$ cat src/rtl/clk_div_sequencer.sv
// Programmable clock-enable sequencer: emits a one-cycle tick and a 50% outClk
// every div_eff cycles under run / stop / single-step control.
module clk_div_sequencer #(
   parameter int unsigned WIDTH       = 16,
   parameter int unsigned DEFAULT_DIV = 4
) (
   input  logic             inClk,
   input  logic             reset,
   input  logic             cfg_valid,
   input  logic [WIDTH-1:0] cfg_div,
   output logic             cfg_ready,
   input  logic             run,
   input  logic             step,
   output logic             tick,
   output logic             outClk,
   output logic             busy,
   output logic [WIDTH-1:0] count
);

   localparam logic [1:0] IDLE     = 2'd0;
   localparam logic [1:0] RUN      = 2'd1;
   localparam logic [1:0] STOPPING = 2'd2;
   localparam logic [1:0] STEP     = 2'd3;

   localparam logic [WIDTH-1:0] ONE      = WIDTH'(1);
   localparam logic [WIDTH-1:0] DIV_RST  = WIDTH'(DEFAULT_DIV);

   logic [1:0]       state_q, state_d;
   logic [WIDTH-1:0] div_q, div_d;
   logic [WIDTH-1:0] cnt_q, cnt_d;
   logic             tick_q, tick_d;
   logic             outclk_q, outclk_d;

   logic [WIDTH-1:0] div_eff;
   logic             wrap;
   logic             counting;
   logic             cfg_xfer;

   // A zero divisor behaves as divide-by-one, so cnt can never run past div_eff-1.
   assign div_eff  = (div_q == '0) ? ONE : div_q;
   assign wrap     = (cnt_q == (div_eff - ONE));
   assign counting = (state_q != IDLE);

   assign cfg_ready = (state_q == IDLE) || ((state_q == RUN) && wrap);
   assign cfg_xfer  = cfg_valid && cfg_ready;

   always_comb begin
      state_d  = state_q;
      div_d    = div_q;
      cnt_d    = cnt_q;
      tick_d   = 1'b0;
      outclk_d = outclk_q;

      if (cfg_xfer) begin
         div_d = cfg_div;
      end

      if (counting) begin
         if (wrap) begin
            cnt_d    = '0;
            tick_d   = 1'b1;
            outclk_d = ~outclk_q;
         end else begin
            cnt_d    = cnt_q + ONE;
         end
      end

      case (state_q)
         IDLE: begin
            cnt_d = '0;
            if (run) begin
               state_d = RUN;
            end else if (step) begin
               state_d = STEP;
            end
         end
         RUN: begin
            if (!run) begin
               state_d = STOPPING;
            end
         end
         STOPPING: begin
            // Re-asserting run resumes without disturbing the current period.
            if (run) begin
               state_d = RUN;
            end else if (wrap) begin
               state_d = IDLE;
            end
         end
         STEP: begin
            if (wrap) begin
               state_d = IDLE;
            end
         end
         default: begin
            state_d = IDLE;
         end
      endcase
   end

   always_ff @(posedge inClk) begin
      if (reset) begin
         state_q  <= IDLE;
         div_q    <= DIV_RST;
         cnt_q    <= '0;
         tick_q   <= 1'b0;
         outclk_q <= 1'b0;
      end else begin
         state_q  <= state_d;
         div_q    <= div_d;
         cnt_q    <= cnt_d;
         tick_q   <= tick_d;
         outclk_q <= outclk_d;
      end
   end

   assign tick   = tick_q;
   assign outClk = outclk_q;
   assign busy   = (state_q != IDLE);
   assign count  = cnt_q;

endmodule

$ cat config.mk
export PLATFORM = ihp-sg13g2
export DESIGN_NAME = clk_div_sequencer
export DESIGN_NICKNAME = d
export VERILOG_FILES = /design/src/rtl/clk_div_sequencer.sv
export SDC_FILE = /design/constraint.sdc
export NUM_CORES = 1
export LEC_CHECK = 0
export BUFFER_PORTS_ARGS = -buffer_cell sg13g2_buf_2
export CORE_MARGIN = 24
export CORE_UTILIZATION = 50
export DETAILED_ROUTE_END_ITERATION = 8
export MAX_ROUTING_LAYER = Metal4
export PLACE_DENSITY = 0.75
export REMOVE_ABC_BUFFERS = 1
export SYNTH_ARGS = -nofsm -noshare
export SYNTH_HDL_FRONTEND = slang
export SYNTH_SLANG_ARGS = --single-unit
$ cat constraint.sdc
create_clock -name inClk -period 1.74 [get_ports inClk]
set_input_delay 0.087 -clock inClk [delete_from_list [all_inputs] [get_ports inClk]]
set_output_delay 0.087 -clock inClk [all_outputs]
set_load 0.02 [all_outputs]
==> metrics.txt, run 1 <==
status finished with violations; failing checks setup timing; DRC 0; TritonCTS buffer count 9; WL final 8175 um; top post-synthesis cells by area dfrbpq_1 (42%), mux2_1 (9.9%), nor2b_1 (7.5%), nor2_1 (5.2%), xnor2_1 (5.2%); Post-DP Area 5169 um^2; CP endpoint kind register; Slew headroom 91.46%; power density over the cells 338.2 nW/um^2; Reg-to-Reg End div_q[0]; vias per cell 5.122; Clk pwr share 20.6%; Comb pwr share 16.5%; Simple-Gate Fraction of Synth Area 31.47%; FILL cells 397; Synth warnings 1; fin. max-slew vios 0; fin area 5514 um^2; max-fanout violation count 0; most common cell after layout, fill and taps aside buf_2; hold crit path type primary input to register; Synth Register Bits 36; root buffer cell buf_4; final worst path period share 107.2%; sequential area share after synthesis 41.79%; die width 139.9 um; CP Data Required Time 1.85 ns; Worst IR Drop VDD 2382 uV; crit path buf inv count 3; Worst R2R Setup Slack -0.12 ns; WS Path Type register to register; largest net degree at the start of global routing 9; mux cell area share after synthesis 9.888%; Reg power frac 62.9%; critical path cell sequence or4_1 -> buf_2 -> or3_1 -> nor4_2 -> nor4_2 -> nor4_2 -> nand4_1 -> buf_1 -> a21oi_2 -> buf_8 -> mux2_1; Sw Pwr 0.3542 mW; Inserted Diodes 0; max-cap violation count 0; PortBufs 40; Via Count 2,018; Min Hold Slack 0.1132 ns; drt wl/cell 20.75 um; Die Span Y 139.9 um; worst flop-to-flop path startpoint div_q[11]; global placer's final weighted congestion 0.6041; CTS tree built; Area Growth Syn to Fin 30.65%; Worst path max stage delay 0.23 ns; worst skew pair latency 0.23 ns; internal power 1.511 mW; GRT Util Overall 8.269%; most numerous cell on the critical path nor4_2; TritonRoute pass-1 iters 4; final hold violation count 0; vias in the first global route 2,185; Clock Pin Slew Worst Setup and Hold Paths 0.04 ns; Core ar. 7971 um^2; Worst Path Arrival 1.97 ns; Synth Cell Area 4220 um^2; post-route clock skew 0.006554 ns; sw frac 18.99%; Startpoint Class register; dpl hpwl 6799 um; leak pwr 180.5 nW; compound-cell area share of the yosys netlist 4.083%; Post-CTS Hold Fix Bufs 0; largest family of logic cells by synthesized area simple AND/OR/NAND/NOR gates; Worst path slowest cell or4_1; Synth Area per Inst 16.17 um^2; post-route ant nets 0; Synth cell types 30; most frequent cells in the layout buf_2 (50), buf_1 (37), tiehi (36); Register-to-Register Path Depth 11; initial core utilization 52.95%; top cell type's share of synthesized area 41.79%; Tapcells 0; hold_sp cfg_div[2]; Setup TNS -1.976 ns; cell taking the most area after synthesis dfrbpq_1; worst hold path depth 3; Sink Count 36; initial antenna violation count 0; IO Pins 41; Least-Margin Pin Slew 0.2142 ns; fmax 0.5363 GHz; endpoints failing setup 19; Top FF cell, synth dfrbpq_1; Final WS setup -0.1247 ns; htree depth 3; RSZ-0062 raised after global routing yes; floorplan row count 23; Crit Path Max Fanout 7; Iteration-0 DRC Markers 78; xor-xnor portion of the synthesized cell area 9.630%; WHS Endpoint div_q[2]; fin nets 413; CP delay by family, top simple AND/OR/NAND/NOR gates; first-pass GRT wire length 13,080 um; die area 19,560 um^2; fraction of layout cells with a size suffix above 1 23.35%; fin crit period 1.865 ns; clk buf depth 2; GRT overflow 0; cell count after synthesis 261
[worst min-delay path: cells and delay by family]
kind	cells	cell delay, ns
buffers and inverters	1	0.05
AND/OR/NAND/NOR	1	0.06
multiplexers	1	0.08
[cell usage after synthesis, types with 6 or more instances]
master    instances
dfrbpq_1         36
nor2b_1          35
nor2_1           30
mux2_1           23
xnor2_1          15
xor2_1           13
a21oi_1          11
nand2_1          11
nor3_1            9
nor4_1            9
inv_1             8
nand3_1           8
buf_1             6
or3_1             6
[power groups by stage]
stage | Sequential (mW) | Combinational (mW) | Clock (mW)
6_report | 1.17 | 0.308 | 0.385
3_5_place_dp | 1.18 | 0.283 | 0
5_1_grt | 1.17 | 0.338 | 0.435
4_1_cts | 1.17 | 0.288 | 0.400
2_1_floorplan | 1.19 | 0.165 | 0
3_3_place_gp | 1.18 | 0.277 | 0
[stage by stage]
step                      utilization [%]  setup WS [ns]  power, mW  cells
final                               69.18        -0.1247      1.865    394
after floorplan                         -        -0.3118      1.357    288
after global placement              64.85       -0.04774      1.460    378
after CTS                           67.15        -0.1113      1.860    392
after global routing                69.18        -0.2538      1.947    394
after detailed placement            64.85        -0.1233      1.468    378
[sequential cells by signal, indices dropped and copies added (netlist names)]
register	count
count	16
div_q	16
outClk	1
tick	1
state_q	2
[worst max path at each step]
stage | startpoint | endpoint | slack [ns] | cells past startpoint
final | div_q[11] | div_q[0] | -0.12 | 11
after global routing | div_q[11] | div_q[11] | -0.25 | 11
after CTS | div_q[3] | div_q[0] | -0.11 | 11
after detailed placement | div_q[11] | div_q[11] | -0.12 | 10
after global placement | div_q[11] | div_q[11] | -0.05 | 10
after floorplan | div_q[1] | div_q[0] | -0.31 | 8
[logic make-up after synthesis]
logic type             count (synthesis)
AND/OR/NAND/NOR                      139
buffers and inverters                 16
XOR/XNOR                              28
other                                  1
flip-flops                            36
multiplexers                          23
AO/OA/AOI/OAI                         18
[final cells by class]
cell class / instances / area (um^2) / area share (%)
sequential: 36 / 1765 / 32.02
multi-input combinational: 208 / 2428 / 44.03
tie: 36 / 261.3 / 4.738
timing repair buffer: 93 / 863.7 / 15.66
inverter: 8 / 43.55 / 0.7897
clock inverter: 4 / 21.77 / 0.3949
clock buffer: 9 / 130.6 / 2.369
[routing by layer]
metal / track usage [%] / share of wire, % / wire [um]
Metal3: 8.966 / 41 / 3361
Metal4: 0.2593 / 4.2 / 341
Metal5: - / 0 / 0
Metal2: 15.37 / 55 / 4472
[timing repair]
action	in CTS	in global routing
endpoints found under the setup margin	34	34
gates cloned	0	0
endpoints found under the hold margin	0	0
pin swaps	6	17
setup buffers	1	2
gates resized for setup	6	27
No activity file was read; power rests on OpenSTA's default activity.
==> run 2, diff against run 1 <==
--- a/config.mk
+++ b/config.mk
@@ -13,4 +13,5 @@
 export PLACE_DENSITY = 0.75
 export REMOVE_ABC_BUFFERS = 1
+export SLEW_MARGIN = 0
 export SYNTH_ARGS = -nofsm -noshare
 export SYNTH_HDL_FRONTEND = slang
==> constraint.sdc (replaced) <==
create_clock -name inClk -period 1.6 [get_ports inClk]
set_input_delay 0.32 -clock inClk [delete_from_list [all_inputs] [get_ports inClk]]
set_output_delay 0.32 -clock inClk [all_outputs]
set_load 0.02 [all_outputs]
==> run 2 against run 1 <==
Effect of this change:
- the flow still finishes with violations (setup timing)
- global-route usage unchanged
- routed wire length up 1.4%
- critical path depth down 1
- utilization is 2.7 points higher
- die area is the same
==> metrics.txt, run 2 (synthesized netlist as in run 1, its figures left out) <==
Tapcells 0 (unchanged); hold crit path type primary input to register; DRC 0 (unchanged); fin. max-slew vios 0 (unchanged); hold_sp reset; Core ar. 7971 um^2 (unchanged); placed insts 394 (+4.2%); RSZ-0062 raised after global routing yes; initial core utilization 52.95% (unchanged); fmax 0.5051 GHz; WS Path Type register to output pin; IO Pins 41 (unchanged); FILL cells 386 (-2.8%); CP Data Required Time 1.28 ns (-0.57 ns); dpl hpwl 6631 um (-2.5%); fin crit period 1.980 ns; Startpoint Class register; Worst Path Arrival 1.66 ns (-0.31 ns); status finished with violations; drt wl/cell 20.12 um (-3.0%); root buffer cell buf_4; Final WS setup -0.3796 ns (-0.2550 ns); PortBufs 40 (unchanged); Metal3 WL 3442 um (+2.4%); Worst IR Drop VDD 7287 uV (+210%); most frequent cells in the layout buf_2 (52), buf_1 (48), tiehi (36); max-fanout violation count 0 (unchanged); Iteration-0 DRC Markers 87 (+12%); Crit Path Max Fanout 4 (-3); WL final 8291 um (+1.4%); vias in the first global route 2,222 (+1.7%); worst skew pair latency 0.22 ns (about the same); GRT overflow 0 (unchanged); Inserted Diodes 0 (unchanged); largest net degree at the start of global routing 9 (unchanged); TritonRoute pass-1 iters 4 (unchanged); htree depth 3 (unchanged); Sink Count 36 (unchanged); max-cap violation count 0 (unchanged); endpoints failing setup 37 (+18); final hold violation count 0 (unchanged); TritonCTS buffer count 9 (unchanged); Least-Margin Pin Slew 0.2366 ns (+0.02245 ns); CP endpoint kind output pin; die area 19,560 um^2 (unchanged); Area Growth Syn to Fin 35.77%; Via Count 2,154 (+6.7%); WL Metal4 360 um (+5.6%); Metal2 WL 4489 um (+0.38%); power density over the cells 360.5 nW/um^2 (+6.6%); final worst path period share 123.7%; floorplan row count 23 (unchanged); CTS tree built; Post-CTS Hold Fix Bufs 0 (unchanged); Die Span Y 139.9 um (unchanged); failing checks setup timing; fin nets 431 (+4.4%); vias per cell 5.228 (+2.1%); fraction of layout cells with a size suffix above 1 22.09% (-1.3 points); Clock Pin Slew Worst Setup and Hold Paths 0.04 ns (about the same); worst flop-to-flop path startpoint div_q[14]; die width 139.9 um (unchanged); Slew headroom 90.56% (-0.90 points); clk buf depth 2 (unchanged); Place WS -0.2239 ns (-0.1007 ns); first-pass GRT wire length 13,130 um (+0.33%); GRT Util Overall 8.269% (unchanged); Crit. Startpoint div_q[14]; leak pwr 171.8 nW (-4.9%); most common cell after layout, fill and taps aside buf_2; post-route ant nets 0 (unchanged); global placer's final weighted congestion 0.6043 (about the same); Finished Layout Cells 412 (+4.6%); post-route clock skew 0.005391 ns (-0.001163 ns); initial antenna violation count 0 (unchanged)
[run 2: cell types whose count changed in the layout (fill, tap and decap cells not counted), moves of 2 or more]
cell,previous run,this run
buf_8,6,9
nor2_2,15,3
buf_1,37,48
nor3_2,1,3
buf_2,50,52
nor3_1,8,6
nor2_1,15,27
[run 2: power breakdown]
group / internal (mW) / total, mW / switching, mW
clock network: 0.213 / 0.426 / 0.213
registers: 1.26 / 1.27 / 0.0179
logic: 0.197 / 0.366 / 0.168
total: 1.67 / 2.07 / 0.399
[run 2: final timing paths]
kind	end	slack (ns)	cells after the start
setup / recovery	cfg_ready	-0.38	10
hold / removal	outClk	0.28	2
hold reg to reg	outClk	0.32	2
setup reg to reg	div_q[3]	-0.38	13
[run 2: cell type report]
type                            instances  area (um^2)  share of cell area, %
Clock buffer                            9        130.6                  2.280
Multi-Input combinational cell        208         2415                  42.15
Inverter                                8        43.55                 0.7600
Clock inverter                          4        21.77                 0.3800
Timing Repair Buffer                  111         1092                  19.06
Sequential cell                        36         1765                  30.81
Tie cell                               36        261.3                  4.560
[run 2: metrics by stage]
step | setup TNS [ns] | instance area (um^2) | util, % | hold WS, ns | power (mW)
detailed placement | -5.999 | 5303 | 66.54 | 0.3103 | 1.604
finish | -10.42 | 5730 | 71.89 | 0.2755 | 2.066
CTS | -8.888 | 5539 | 69.50 | 0.2643 | 2.048
global placement | -3.918 | 5303 | 66.54 | 0.3017 | 1.597
global route | -14.11 | 5730 | 71.89 | 0.2596 | 2.151
floorplan | -10.98 | 4393 | - | 0.3181 | 1.476
[run 2: worst max-delay path: stages, from the launching register on]
cell	delay (ns)
dfrbpq_1	0.19
or4_1	0.24
buf_1	0.09
nor4_2	0.13
a21oi_2	0.10
mux2_1	0.14
nor4_2	0.14
nand4_1	0.14
buf_4	0.11
a21oi_2	0.06
buf_2	0.11
[run 2: metal layers]
metal,share of wire (%),GRT usage (%),up-vias
Metal1,-,-,1187
Metal2,54,15.11,911
Metal3,42,9.364,56
Metal4,4.3,0,0
Metal5,0,-,-
[run 2: timing repair]
action	CTS	global route
gates resized for setup	9	21
setup endpoints to repair	35	37
pin swaps	5	8
setup buffers	3	2
==> run 3, diff against run 2 <==
- SKIP_LAST_GASP: default -> 1
==> run 3 against run 2 <==
Effect of this change:
- the run still ends with setup timing unresolved
- routed wire length barely moved
- first-iteration DRC count stayed put
- non-clock buffer count did not move
- sequential power hardly changed
- utilization hardly changed
- global-route usage unchanged
- worst setup slack hardly changed
- count of clock-buffer cells in the layout did not move
- sequential share of layout area barely moved
- sequential cell count unchanged
- critical endpoint unchanged
- largest cell class unchanged
==> metrics.txt, run 3 (synthesized netlist as in run 1, its figures left out) <==
max-cap violation count 0 (unchanged); initial antenna violation count 0 (unchanged); global placer's final weighted congestion 0.6043 (unchanged); Reg power frac 61.7% (about the same); post-route clock skew 0.005391 ns (unchanged); status finished with violations; most common cell after layout, fill and taps aside buf_2; Startpoint Class register; Slew headroom 90.56% (unchanged); drt wl/cell 20.12 um (about the same); Least-Margin Pin Slew 0.2366 ns (unchanged); Core ar. 7971 um^2 (unchanged); Register Area 1765 um^2 (unchanged); CP endpoint kind output pin; leak pwr 171.7 nW (about the same); CP Data Required Time 1.28 ns (about the same); Place WS -0.2239 ns (unchanged); fraction of layout cells with a size suffix above 1 21.84% (-0.24 points); WL final 8289 um (about the same); Register-to-Register Path Depth 13 (unchanged); max-fanout violation count 0 (unchanged); failing checks setup timing; WS Path Type register to output pin; floorplan row count 23 (unchanged); fin crit period 1.980 ns (+0.000001000 ns); FILL cells 387 (+0.26%); GRT Util Overall 8.269% (unchanged); first-pass GRT wire length 13,130 um (unchanged); Tapcells 0 (unchanged); post-route ant nets 0 (unchanged); Comb pwr share 17.7% (about the same); fmax 0.5051 GHz (unchanged); TritonRoute pass-1 iters 4 (unchanged); TritonCTS buffer count 9 (unchanged); final worst path period share 123.7% (about the same); power density over the cells 360.7 nW/um^2 (about the same); Sink Count 36 (unchanged); clk buf depth 2 (unchanged); Inserted Diodes 0 (unchanged); Iteration-0 DRC Markers 87 (unchanged); Area Growth Syn to Fin 35.68% (about the same); Final Util 71.84% (about the same); vias in the first global route 2,222 (unchanged); Final WS setup -0.3797 ns (-0.000001000 ns); Crit Path Max Fanout 4 (unchanged); PortBufs 40 (unchanged); placed insts 394 (unchanged); largest net degree at the start of global routing 9 (unchanged); Die Span Y 139.9 um (unchanged); Clk pwr share 20.6% (about the same); DRC 0 (unchanged); fin nets 431 (unchanged); hold crit path type primary input to register; Post-CTS Hold Fix Bufs 0 (unchanged); fin. max-slew vios 0 (unchanged); Worst IR Drop VDD 7287 uV (about the same); Via Count 2,155 (+0.046%); CTS tree built; Setup TNS -10.42 ns (-0.001800 ns); RSZ-0062 raised after global routing yes; Worst Path Arrival 1.66 ns (about the same); GRT overflow 0 (unchanged); Finished Layout Cells 412 (unchanged); most frequent cells in the layout buf_2 (52), buf_1 (48), tiehi (36); die area 19,560 um^2 (unchanged); initial core utilization 52.95% (unchanged); IO Pins 41 (unchanged); endpoints failing setup 37 (unchanged); Sw Pwr 0.3989 mW (about the same); vias per cell 5.231 (about the same); Worst R2R Setup Slack -0.38 ns (about the same); final hold violation count 0 (unchanged); dpl hpwl 6631 um (unchanged); root buffer cell buf_4; worst skew pair latency 0.22 ns (about the same); Clock Pin Slew Worst Setup and Hold Paths 0.04 ns (about the same); internal power 1.666 mW (about the same); multi-input logic area 2411 um^2 (-0.15%); htree depth 3 (unchanged); sw frac 19.31% (about the same); worst hold path depth 2 (unchanged); die width 139.9 um (unchanged)
-- run 3: cell types whose count changed in the layout (fill, tap and decap cells not counted) --
cell / before / now
nor2_1: 27 / 28
nor2_2: 3 / 2
-- run 3: cell type report --
class	instances	area share [%]
Tie cell	36	4.563
Multi-Input combinational cell	208	42.11
Clock buffer	9	2.281
Clock inverter	4	0.3802
Inverter	8	0.7605
Timing Repair Buffer	111	19.07
Sequential cell	36	30.83
-- run 3: repair_timing --
action	4_1_cts	5_1_grt
cloned	0	0
gates resized for setup	9	20
pin swaps	5	8
setup endpoints to repair	35	37
setup buffers	3	2
-- run 3: per-stage QoR --
step           hold WS (ns)  instance area [um^2]  power, mW
5_1_grt              0.2596                  5726      2.151
2_1_floorplan        0.3181                  4393      1.476
4_1_cts              0.2643                  5539      2.048
3_3_place_gp         0.3017                  5303      1.597
6_report             0.2755                  5726      2.066
3_5_place_dp         0.3103                  5303      1.604
-- run 3: path summary, 6_finish.rpt --
check | start | endpoint
worst min register to register | outClk | outClk
worst min-delay path | reset | outClk
worst max register to register | div_q[14] | div_q[3]
worst max-delay path | div_q[14] | cfg_ready
-- run 3: power by group through the flow --
stage / sequential [mW] / combinational, mW / clock, mW
5_1_grt: 1.28 / 0.398 / 0.477
3_5_place_dp: 1.29 / 0.317 / 0
3_3_place_gp: 1.29 / 0.311 / 0
4_1_cts: 1.27 / 0.334 / 0.442
6_report: 1.27 / 0.365 / 0.426
2_1_floorplan: 1.30 / 0.179 / 0
-- run 3: layer usage --
metal   routed length (um)  part of all wire, %  GRT usage [%]
Metal5                   0                    0              -
Metal4                 360                  4.3              0
Metal2                4493                   54          15.11
Metal3                3435                   41          9.364
-- run 3: worst max-delay path, cell delays in order, from the launching register on --
cell and delay (ns):
dfrbpq_1 0.19, or4_1 0.24, buf_1 0.09, nor4_2 0.13, a21oi_2 0.10, mux2_1 0.14, nor4_2 0.14, nand4_1 0.14
buf_4 0.11, a21oi_2 0.06, buf_2 0.11
